File: config.mk
export PLATFORM = ihp-sg13g2
export DESIGN_NAME = rf_write_arbiter
export DESIGN_NICKNAME = d
export VERILOG_FILES = /design/src/rtl/rf_write_arbiter.sv
export SDC_FILE = /design/constraint.sdc
export NUM_CORES = 1
export LEC_CHECK = 0
export ABC_AREA = 1
export BUFFER_PORTS_ARGS = -buffer_cell sg13g2_buf_2
export CAP_MARGIN = 25
export CORE_UTILIZATION = 33
export CTS_CLUSTER_SIZE = 6
export DETAILED_ROUTE_END_ITERATION = 10
export PLACE_DENSITY = 0.7
export SYNTH_ARGS = -nofsm -noshare
export SYNTH_HDL_FRONTEND = slang
export SYNTH_SLANG_ARGS = --single-unit
File: constraint.sdc
create_clock -name clk -period 0.85 [get_ports clk]
set_input_delay 0.085 -clock clk [delete_from_list [all_inputs] [get_ports clk]]
set_output_delay 0.085 -clock clk [all_outputs]
set_load 0.005 [all_outputs]
File: src/rtl/rf_write_arbiter.sv
// Write-port owner for the 32-entry register file: zero-clears x1..x(2**ADDR_W-1) after reset,
// then round-robin arbitrates two writeback requesters onto registered rf_we/rf_waddr/rf_wdata.
module rf_write_arbiter #(
  parameter int unsigned DATA_W     = 32,
  parameter int unsigned ADDR_W     = 5,
  parameter bit          INIT_CLEAR = 1'b1
) (
  input  logic              clk,
  input  logic              reset_n,
  input  logic              req0_valid,
  input  logic [ADDR_W-1:0] req0_addr,
  input  logic [DATA_W-1:0] req0_data,
  output logic              req0_ready,
  input  logic              req1_valid,
  input  logic [ADDR_W-1:0] req1_addr,
  input  logic [DATA_W-1:0] req1_data,
  output logic              req1_ready,
  output logic              rf_we,
  output logic [ADDR_W-1:0] rf_waddr,
  output logic [DATA_W-1:0] rf_wdata,
  output logic              init_done
);

  typedef enum logic [0:0] {StInit, StArb} state_e;

  state_e            state_q, state_d;
  logic [ADDR_W-1:0] clr_cnt_q, clr_cnt_d;
  logic              rr_ptr_q, rr_ptr_d;
  logic              rf_we_d;
  logic [ADDR_W-1:0] rf_waddr_d;
  logic [DATA_W-1:0] rf_wdata_d;
  logic              init_done_d;

  // rr_ptr names the requester that wins the next conflict.
  always_comb begin
    req0_ready = 1'b0;
    req1_ready = 1'b0;
    if (state_q == StArb) begin
      req0_ready = req0_valid && (!req1_valid || !rr_ptr_q);
      req1_ready = req1_valid && (!req0_valid ||  rr_ptr_q);
    end
  end

  always_comb begin
    state_d     = state_q;
    clr_cnt_d   = clr_cnt_q;
    rr_ptr_d    = rr_ptr_q;
    rf_we_d     = 1'b0;
    rf_waddr_d  = rf_waddr;
    rf_wdata_d  = rf_wdata;
    init_done_d = init_done;
    unique case (state_q)
      StInit: begin
        // The counter wraps to zero once the top address has been issued.
        if (clr_cnt_q != '0) begin
          rf_we_d    = 1'b1;
          rf_waddr_d = clr_cnt_q;
          rf_wdata_d = '0;
          clr_cnt_d  = clr_cnt_q + ADDR_W'(1);
        end else begin
          state_d     = StArb;
          init_done_d = 1'b1;
        end
      end
      StArb: begin
        init_done_d = 1'b1;
        if (req0_ready) begin
          rf_we_d    = (req0_addr != '0);
          rf_waddr_d = req0_addr;
          rf_wdata_d = req0_data;
          rr_ptr_d   = 1'b1;
        end else if (req1_ready) begin
          rf_we_d    = (req1_addr != '0);
          rf_waddr_d = req1_addr;
          rf_wdata_d = req1_data;
          rr_ptr_d   = 1'b0;
        end
      end
      default: state_d = StInit;
    endcase
  end

  always_ff @(posedge clk or negedge reset_n) begin
    if (!reset_n) begin
      state_q   <= INIT_CLEAR ? StInit : StArb;
      clr_cnt_q <= ADDR_W'(1);
      rr_ptr_q  <= 1'b0;
      rf_we     <= 1'b0;
      rf_waddr  <= '0;
      rf_wdata  <= '0;
      init_done <= 1'b0;
    end else begin
      state_q   <= state_d;
      clr_cnt_q <= clr_cnt_d;
      rr_ptr_q  <= rr_ptr_d;
      rf_we     <= rf_we_d;
      rf_waddr  <= rf_waddr_d;
      rf_wdata  <= rf_wdata_d;
      init_done <= init_done_d;
    end
  end

endmodule
[Word-level counts from Yosys, hierarchy flattened]
Cells that the tools add are included.
Operators by class
  add/sub/neg operators: 1
  equality and inequality tests: 3
  multiplexer cells: 20
  bitwise gates (word level): 1
  reduce and logical (&&, ||, !) cells: 14
Operators with widths (number)
  32-bit two-way mux: 3
  32-bit case mux with 2 select lines: 1
  5-bit two-way mux: 3
  5-bit nonzero test: 3
  1-bit two-way mux: 10
  5-bit case mux with 2 select lines: 1
  2-bit AND reduction: 3
  5-bit by 1-bit adder with 5-bit output (second input constant): 1
  2-bit != test (second input constant): 2
  1-bit case mux with 2 select lines: 2
  1-bit logical NOT: 3
  3-bit != test (second input constant): 1
  1-bit logical AND: 2
  1-bit logical OR: 2
  2-bit nonzero test: 1
  1-bit inverter: 1
Storage, ports and cells
  register bits after elaboration: 46
  input bits: 78
  output and inout bits: 41
  logic and storage cells: 46

[Longest topological paths before layout]
Gate-level depths: netlist of run 1.
  word-level depth: 7
  gate-level depth with buffers: 9
  mapped depth without buffers: 8

[Least setup slack after synthesis of run 1]
OpenSTA, ideal clock, no wires.
  kind: reg-to-reg
  start: register state_q
  end: register rf_wdata[10]
  setup time: 0.119 ns
  arrival: 0.761 ns
  data required time: 0.731 ns
  slack: -0.030 ns
  stages on the path, launching flop included: 10
  buffers on the path: 4
  clock period less this slack: 0.880 ns
  path through: dfrbpq_1 > buf_8 > nand2_2 > nor2_1 > buf_2 > buf_8 > buf_8 > o21ai_1 > nand2_1 > nand2_1
On the way
  longest elaborated chain between the ends: 3
  elaborated cells between the ends (all ways): 8
  those cells by class: eq/ne: 2; mux: 4; bitwise: 1; reduce/logical: 1
RTL lines
  start: declaration: RTL line 26  | state_e state_q, state_d;
  start signal: assignment: RTL line 85  | state_q <= INIT_CLEAR ? StInit : StArb;
  start signal: assignment: RTL line 93  | state_q <= state_d;
  1-bit two-way mux / 1-bit inverter (equally long branches)
  32-bit two-way mux (tied with other cells): RTL line 67  | if (req0_ready) begin
  32-bit case mux with 2 select lines / 2-bit AND reduction (equally long branches)
  end signal: assignment: RTL line 98  | rf_wdata <= rf_wdata_d;
  end: declaration: RTL line 20  | output logic [DATA_W-1:0] rf_wdata,
Several ways; a longest one is shown, not always the timed one.
A chain may end at the register's enable or synchronous reset.

[Final worst setup path of run 1]
  start: register state_q
  end: register rf_wdata[5]
Same word-level chain as after synthesis.

==> flow_metrics.py, run 1 <==
metrics = {
    "status": {
        "status": "complete, but fails checks",
        "violations": "negative setup slack",
    },
    "drt": {
        "firstDrtPassIters": 4,
        "ant_nets": 0,
        "wl_per_cell_um": 24.01,
        "vias": 2879,
        "drc": 0,
        "wirelength_um": 12990,
        "via_per_inst": 5.322,
        "drt_iter0_drc": 141,
    },
    "die": {
        "start_util": 0.3410,
        "die_x_um": 155.5,
        "die_h_um": 155.5,
        "io_pins": 119,
        "floorplan.rows": 31,
        "dieArea_mm2": 0.02419,
        "tapCellCount": 0,
        "core-area_mm2": 0.01406,
    },
    "sta": {
        "slew_headroom": 0.9050,
        "finClkSkew_ns": 0.004927,
        "setup_violations": 42,
        "period_needed_ns": 0.9625,
        "fmax_ghz": 1.039,
        "drv_slew": 0,
        "drv_fanout": 0,
        "grt_setup_unrepaired": "true",
        "hold_viol": 0,
        "final.setup.tns_ns": -3.840,
        "setup_slack_ns": -0.1125,
        "tightest_slew_ns": 0.2383,
        "post-route-period-util": 1.132,
    },
    "worst_setup_path": {
        "cp_max_fo": 8,
        "crit_path_max_incr_delay_ns": 0.20,
        "critPathRequiredTime_ns": 0.96,
        "end_kind": "register",
        "crit_buf_inv": 4,
        "cp_slowest_cell": "dfrbpq_2",
        "critPathTopFamily": "buffers and inverters",
        "worstPathArrival_ns": 1.08,
        "start_kind": "register",
        "path_cells": "buf_2, nand2_2, inv_2, nor2_2, nand2_2, buf_8, buf_16, nand2_1, nand2_1",
        "worstSetupPathType": "reg2reg",
    },
    "cells_and_area": {
        "drive_gt1_frac": 0.4658,
        "fillers": 849,
        "nets": 614,
        "area_growth_pct": 53.99,
        "final_core_util": 0.5252,
        "diodes": 0,
    },
    "logic_synthesis": {
        "synth_compound_area_frac": 0.06810,
        "synth_cells": 351,
        "synth.largest_area_cell": "dfrbpq_1",
        "synth_top_cell_area_share": 0.4699,
        "synth_comb_area_leader": "simple AND/OR/NAND/NOR gates",
        "syn_area_mm2": 0.004795,
        "yosysMostFrequentCell": "nand2_1",
        "ys_seq_elements": 46,
        "muxShareOfSynthArea": 0,
        "synth_cell_type_count": 18,
        "synth_nets": 429,
        "synth-seq-area-share": 0.4699,
        "synth_area_per_cell_um2": 13.66,
        "yosys.area_share.simple": 0.3697,
        "synthTopCellsByCount": "nand2_1 (158), dfrbpq_1 (46), nand3_1 (45), o21ai_1 (34), nor2_1 (15)",
        "synthXorXnorAreaFrac": 0.009081,
        "ys.flop_type": "dfrbpq_1",
        "yosys_warnings": 1,
        "synthTopCellsByArea": "dfrbpq_1 (47%), nand2_1 (24%), nand3_1 (8.5%), o21ai_1 (6.4%), buf_4 (3.0%)",
    },
    "global_route": {
        "grt_use_total": 0.07054,
        "grt_pass1_wl_um": 19070,
        "antenna_found_initial": 0,
        "grt_start_max_net_pins": 9,
        "grt_pass1_vias": 2982,
        "grt_overflow": 0,
    },
    "clock_network": {
        "clk_latency_ns": 0.23,
        "h-tree-depth": 3,
        "clk_path_buf_depth": 2,
        "cts_root_buf": "buf_4",
        "cts_tree": "done",
        "cts_made_buffers": 9,
        "cts.sinks": 46,
        "cts.clk_slew.worst_paths_ns": 0.05,
    },
    "placed_design": {
        "dpl.hpwl_um": 10090,
        "port_buffers": 118,
        "routabilityCongestion": 0.5471,
    },
    "pwr": {
        "powerDensity_mw_per_mm2": 699.3,
        "leakagePower_nw": 475.0,
        "peakVddDrop_v": 0.02588,
    },
    "min_path": {
        "hold_class": "in2reg",
    },
    "flow_run": {
        "maxCapViolations": 0,
    },
}
cell usage in the layout, fill, tap and decap left out, drive strengths merged:
cell / Yosys / layout
xnor2: 3 / 3
nand2b: 1 / 1
or2: 1 / 1
nand3: 45 / 45
inv: 12 / 14
dfrbpq: 46 / 46
o21ai: 34 / 34
a21oi: 2 / 2
nand2: 161 / 161
nor3: 4 / 4
buf: 25 / 213
nor2: 17 / 17
final timing paths:
path,startpoint,to,slack [ns],cells past startpoint
worst max-delay path,state_q,rf_wdata[5],-0.11,9
worst min-delay path,req0_data[11],rf_wdata[11],0.09,5
worst max register to register,state_q,rf_wdata[5],-0.11,9
worst min register to register,rf_wdata[21],rf_wdata[21],0.30,2
max in group asynchronous,reset_n,rf_we,0.44,2
min in group asynchronous,reset_n,state_q,0.10,1
per-layer routing:
layer	GRT usage	share of wire	wire length [um]
Metal2	0.1750	0.53	6870
Metal3	0.1139	0.43	5649
Metal4	0	0.036	463
Metal5	0	0.00046	6
registers in the layout (all words and copies together), names as in the netlist:
signal	count
rr_ptr_q	1
rf_we	1
rf_wdata	32
clr_cnt_q	5
init_done	1
state_q	1
rf_waddr	5
what timing repair did:
item | 4_1_cts | 5_1_grt
endpoints found under the hold margin | 0 | 0
endpoints found under the setup margin | 42 | 46
setup buffers | 12 | 3
pin swaps | 7 | 22
gates resized for setup | 39 | 75
hold buffers | 0 | 0
power by group:
group	total, W	internal [W]	switching (W)
Sequential	0.00319	0.00312	0.0000717
Combinational	0.00101	0.000575	0.000438
Clock	0.000957	0.000463	0.000494
logic make-up after synthesis:
| kind of cell | after synthesis |
|---|---|
| buf+inv | 37 |
| compound gates | 36 |
| xor+xnor | 3 |
| flops | 46 |
| simple gates | 229 |
stage by stage:
| step | power (W) | setup WS [ns] | hold slack (ns) | std cells | area [um^2] |
|---|---|---|---|---|---|
| final | 0.005164 | -0.1125 | 0.09472 | 541 | 7385 |
| after global routing | 0.005391 | -0.1811 | 0.08364 | 541 | 7385 |
| after CTS | 0.005082 | -0.1069 | 0.07959 | 538 | 6920 |
| after detailed placement | 0.004010 | -0.1240 | 0.2880 | 510 | 6356 |
| after global placement | 0.003991 | -0.07762 | 0.2841 | 510 | 6356 |
| after floorplan | 0.003583 | -0.009255 | 0.1820 | 351 | 4928 |
layout make-up:
cell class	count	area, um^2	area share
multi-input combinational	268	2348	0.3179
clock buffer	14	166.9	0.02260
timing repair buffer	199	2518	0.3410
clock inverter	2	10.89	0.001474
inverter	12	81.65	0.01106
sequential	46	2259	0.3059
worst register-to-register path, delay by kind of cell, from the launching register on:
family                 cells  stage delay [ns]
buffers and inverters      4             0.33
and+or+nand+nor            5             0.32
DFF                        1             0.20
Note: power is estimated with default switching activity, not from simulation.
==> run 2, diff against run 1 <==
PLACE_DENSITY = 0.67   (was 0.7)
clock period = 1 ns   (was 0.85 ns; I/O delays follow)
==> run 2 against run 1 <==
Net effect:
- critical endpoint is now rf_wdata[12]
- die area did not move
- the flow now finishes without violations
- worst hold slack lost 0.011 ns
- design area shrank 8.4%
- sequential share of layout area is 2.8 points higher
==> flow_metrics.py, run 2 (synthesis results as in run 1) <==
metrics = {
    "drt": {
        "wl_per_cell_um": 22.92,
        "drc": 0,
        "drt_iter0_drc": 121,
        "via_per_inst": 5.201,
        "wirelength_um": 11990,
        "ant_nets": 0,
        "vias": 2720,
        "firstDrtPassIters": 4,
    },
    "sta": {
        "tightest_slew_ns": 0.2281,
        "slew_headroom": 0.9090,
        "post-route-period-util": 0.9876,
        "drv_fanout": 0,
        "hold_slack_ns": 0.08414,
        "drv_slew": 0,
        "setup_violations": 0,
        "fmax_ghz": 1.013,
        "grt_setup_unrepaired": "true",
        "hold_viol": 0,
        "setup_slack_ns": 0.01242,
        "finClkSkew_ns": 0.007312,
        "final.setup.tns_ns": 0,
        "period_needed_ns": 0.9876,
    },
    "worst_setup_path": {
        "crit_path_max_incr_delay_ns": 0.22,
        "worstSetupPathType": "reg2reg",
        "path_cells": "inv_4, nor2_2, nand3_1, nand2_2, nand2_2, buf_8, buf_16, nand2_2, nand2_2",
        "worstPathArrival_ns": 1.10,
        "cp_max_fo": 8,
        "end_kind": "register",
        "cp_slowest_cell": "dfrbpq_2",
        "start_kind": "register",
        "path_common_cell": "nand2_2",
        "reg2regPathDepth": 9,
        "critPathRequiredTime_ns": 1.11,
    },
    "cells_and_area": {
        "drive_gt1_frac": 0.4130,
        "finalInstanceArea_mm2": 0.006764,
        "area_growth_pct": 41.05,
        "seq_area_mm2": 0.002259,
        "final_common_cell": "buf_2",
        "reg.largest.list": "rf_wdata x32, clr_cnt_q x5, rf_waddr x5",
        "fin_cells": 523,
        "largest_reg_flops": 32,
        "diodes": 0,
        "mostFrequentLayoutCells": "buf_2 (129), nand2_1 (120), nand3_1 (45)",
        "nets": 601,
        "multiInputGateArea_mm2": 0.002284,
        "regMostFlops": "rf_wdata",
        "fillers": 871,
    },
    "global_route": {
        "grt_pass1_wl_um": 17450,
        "grt_overflow": 0,
        "grt_start_max_net_pins": 9,
        "grt_use_total": 0.06472,
        "grt_pass1_vias": 2705,
        "antenna_found_initial": 0,
    },
    "die": {
        "floorplan.rows": 31,
        "io_pins": 119,
        "core-area_mm2": 0.01406,
        "die_h_um": 155.5,
        "die_x_um": 155.5,
        "tapCellCount": 0,
        "start_util": 0.3410,
        "dieArea_mm2": 0.02419,
    },
    "pwr": {
        "leakagePower_nw": 499.3,
        "seq_power_share": 0.652,
        "switching_share": 0.1896,
        "peakVddDrop_v": 0.01018,
        "switching_power_w": 0.0007889,
        "comb_power_share": 0.171,
        "powerDensity_mw_per_mm2": 615.2,
        "pwr-share-clk": 0.176,
        "power.internal_w": 0.003372,
    },
    "min_path": {
        "whs_path_depth": 3,
        "hold_class": "in2reg",
    },
    "placed_design": {
        "place_inst": 494,
        "dpl.hpwl_um": 9689,
        "pre_cts_ws_ns": -0.05737,
        "post_dp_cell_area_mm2": 0.006000,
        "port_buffers": 118,
        "routabilityCongestion": 0.5621,
    },
    "clock_network": {
        "cts_root_buf": "buf_4",
        "clk_path_buf_depth": 2,
        "h-tree-depth": 3,
        "cts_made_buffers": 9,
        "cts_tree": "done",
        "cts.sinks": 46,
        "cts.clk_slew.worst_paths_ns": 0.05,
        "clk_latency_ns": 0.23,
    },
    "status": {
        "status": "complete, no violations",
    },
    "flow_run": {
        "maxCapViolations": 0,
    },
}
-- run 2: cell count changes in the layout (fill, tap and decap cells not counted) --
cell	change
buf_16	-5
buf_8	-16
nor2_2	-7
nor2_1	+7
buf_2	-1
nand2_2	-9
inv_1	+1
nand2_1	+9
inv_2	-1
buf_4	+4
a21oi_1	+1
a21oi_2	-1
-- run 2: worst paths after layout --
path / startpoint / to / slack (ns)
worst max-delay path: clr_cnt_q[0] / rf_wdata[12] / 0.01
worst min-delay path: req0_addr[1] / rf_we / 0.08
worst max register to register: clr_cnt_q[0] / rf_wdata[12] / 0.01
worst min register to register: rf_wdata[26] / rf_wdata[26] / 0.30
max in group asynchronous: reset_n / clr_cnt_q[1] / 0.54
min in group asynchronous: reset_n / rf_wdata[30] / 0.12
-- run 2: timing repair --
item,in CTS,in global routing
endpoints found under the setup margin,36,38
pin swaps,0,9
hold buffers,0,0
gates resized for setup,10,83
setup buffers,5,13
-- run 2: power by group through the flow --
| stage | clock network, W | registers (W) | logic [W] |
|---|---|---|---|
| global placement | 0 | 0.00274 | 0.000611 |
| floorplan | 0 | 0.00274 | 0.000273 |
| detailed placement | 0 | 0.00274 | 0.000621 |
| CTS | 0.000750 | 0.00272 | 0.000629 |
| global route | 0.000831 | 0.00273 | 0.000789 |
| finish | 0.000734 | 0.00272 | 0.000712 |
-- run 2: metrics by stage --
step	util	total power, W
5_1_grt	0.4810	0.004349
3_3_place_gp	0.4267	0.003350
4_1_cts	0.4425	0.004095
6_report	0.4810	0.004161
3_5_place_dp	0.4267	0.003362
2_1_floorplan	-	0.003008
-- run 2: per-layer routing --
metal	routed length, um	share of wire	global-route usage
Metal5	0	0	0
Metal4	328	0.027	0
Metal3	5372	0.45	0.1068
Metal2	6286	0.52	0.1576
-- run 2: area by class of cell --
type                       instances  area share
clock inverter                     2    0.001609
clock buffer                       9     0.01931
sequential                        46      0.3340
inverter                          12     0.01180
timing repair buffer             186      0.2956
multi-input combinational        268      0.3377
-- run 2: worst max-delay path: cells and delay by family (launching register included) --
kind | cells | cell delay (ns)
buffers and inverters | 3 | 0.23
AND/OR/NAND/NOR | 6 | 0.42
flip-flops | 1 | 0.22
==> run 3, diff against run 2 <==
PLACE_DENSITY = 0.58   (was 0.67)
==> run 3 against run 2 <==
Net effect:
- critical path depth is 2 lower
- sequential power hardly changed
- fmax is 0.29% lower
- clock power is 3.0% higher
- die area stayed put
- sequential cell count stayed put
==> flow_metrics.py, run 3 (synthesis results as in run 1) <==
metrics = {
    "cells_and_area": {
        "drive_gt1_frac": 0.4237,
        "regMostFlops": "rf_wdata",
        "diodes": 0,
        "area_growth_pct": 44.23,
        "reg.largest.list": "rf_wdata x32, clr_cnt_q x5, rf_waddr x5",
        "largest_reg_flops": 32,
        "final_common_cell": "buf_2",
        "nets": 602,
        "mostFrequentLayoutCells": "buf_2 (133), nand2_1 (118), nand3_1 (45)",
        "final_core_util": 0.4919,
    },
    "worst_setup_path": {
        "r2r_end": "clr_cnt_q[2]",
        "critPathRequiredTime_ns": 1.09,
        "r2r_start": "state_q",
        "startpoint": "state_q",
        "reg2regPathDepth": 7,
        "start_kind": "register",
        "end_kind": "register",
        "worstSetupPathType": "reg2reg",
        "worstPathArrival_ns": 1.08,
        "ff2ff_setup_slack_ns": 0.01,
        "cp_max_fo": 5,
        "crit_path_end": "clr_cnt_q[2]",
    },
    "die": {
        "die_x_um": 155.5,
        "start_util": 0.3410,
        "die_h_um": 155.5,
        "io_pins": 119,
        "tapCellCount": 0,
        "core-area_mm2": 0.01406,
        "floorplan.rows": 31,
        "dieArea_mm2": 0.02419,
    },
    "clock_network": {
        "cts_made_buffers": 9,
        "clk_path_buf_depth": 2,
        "clk_latency_ns": 0.23,
        "cts.clk_slew.worst_paths_ns": 0.05,
        "h-tree-depth": 3,
        "cts.sinks": 46,
        "cts_root_buf": "buf_4",
        "ctsHoldBuffers": 0,
        "cts_tree": "done",
    },
    "placed_design": {
        "port_buffers": 118,
        "pre_cts_ws_ns": -0.1510,
        "dpl.hpwl_um": 10080,
        "routabilityCongestion": 0.5504,
    },
    "pwr": {
        "seq_power_share": 0.640,
        "switching_power_w": 0.0008242,
        "pwr-share-clk": 0.178,
        "peakVddDrop_v": 0.01159,
        "powerDensity_mw_per_mm2": 613.3,
        "switching_share": 0.1943,
        "comb_power_share": 0.182,
        "leakagePower_nw": 488.9,
        "power.internal_w": 0.003417,
    },
    "sta": {
        "post-route-period-util": 0.9904,
        "grt_setup_unrepaired": "true",
        "drv_slew": 0,
        "period_needed_ns": 0.9904,
        "final.setup.tns_ns": 0,
        "hold_viol": 0,
        "hold_slack_ns": 0.1005,
        "setup_violations": 0,
        "setup_slack_ns": 0.009597,
        "finClkSkew_ns": 0.008892,
        "tightest_slew_ns": 0.2286,
        "drv_fanout": 0,
        "slew_headroom": 0.9088,
        "fmax_ghz": 1.010,
    },
    "drt": {
        "wirelength_um": 12310,
        "wl_per_cell_um": 23.49,
        "metal2_length_um": 6949,
        "metal4RoutedLength_um": 172,
        "dr_wl_metal3_um": 5185,
        "via_per_inst": 5.160,
        "drc": 0,
        "ant_nets": 0,
        "vias": 2704,
        "firstDrtPassIters": 4,
        "drt_iter0_drc": 111,
    },
    "global_route": {
        "grt_overflow": 0,
        "grt_use_total": 0.06748,
        "grt_start_max_net_pins": 9,
        "antenna_found_initial": 0,
        "grt_pass1_vias": 2852,
        "grt_pass1_wl_um": 18550,
    },
    "status": {
        "status": "complete, no violations",
    },
    "min_path": {
        "hold_class": "in2reg",
    },
    "flow_run": {
        "maxCapViolations": 0,
    },
}
[run 3: worst max-delay path, cell delays in order, from the launching register on]
cell and delay [ns]:
dfrbpq_2 0.20, buf_2 0.10, inv_2 0.06, nand2_2 0.10, buf_1 0.10, buf_1 0.07
nor2_1 0.10, xnor2_1 0.12
[run 3: power by group through the flow]
stage               logic [W]  clock network [W]  registers [W]
floorplan            0.000273                  0        0.00274
detailed placement   0.000653                  0        0.00274
finish               0.000771           0.000756        0.00271
global route         0.000850           0.000843        0.00273
global placement     0.000642                  0        0.00274
CTS                  0.000699           0.000768        0.00271
[run 3: per-stage QoR]
stage	power (W)	instance area, um^2	std cells
detailed placement	0.003396	6256	505
finish	0.004242	6916	524
global placement	0.003384	6242	503
global route	0.004421	6916	524
floorplan	0.003008	4795	351
CTS	0.004181	6548	519
[run 3: cell type report]
type	instances	area, um^2
clock buffer	9	130.6
timing repair buffer	187	2150
multi-input combinational	268	2292
inverter	12	76.20
fill	886	7145
clock inverter	2	10.89
sequential	46	2257
[run 3: routing by layer]
layer | part of all wire | GRT usage | vias up
Metal1 | - | - | 1502
Metal3 | 0.42 | 0.1055 | 26
Metal4 | 0.014 | 0 | 0
Metal5 | 0 | 0 | -
Metal2 | 0.56 | 0.1720 | 1176
[run 3: timing repair]
item,4_1_cts,5_1_grt
hold endpoints to repair,0,0
gates resized for setup,17,62
setup buffers,4,5
endpoints found under the setup margin,31,40
cloned,0,0
pin swaps,1,6
[run 3: how the worst min path moves through the flow]
stage / start / end / slack [ns] / cells past startpoint
finish: req0_addr[1] / rf_we / 0.10 / 3
global route: req0_addr[1] / rf_we / 0.09 / 3
CTS: req0_addr[1] / rf_we / 0.1 / 3
detailed placement: rf_wdata[5] / rf_wdata[5] / 0.29 / 2
global placement: rf_wdata[28] / rf_wdata[28] / 0.29 / 2
floorplan: reset_n / clr_cnt_q[0] / 0.20 / 0
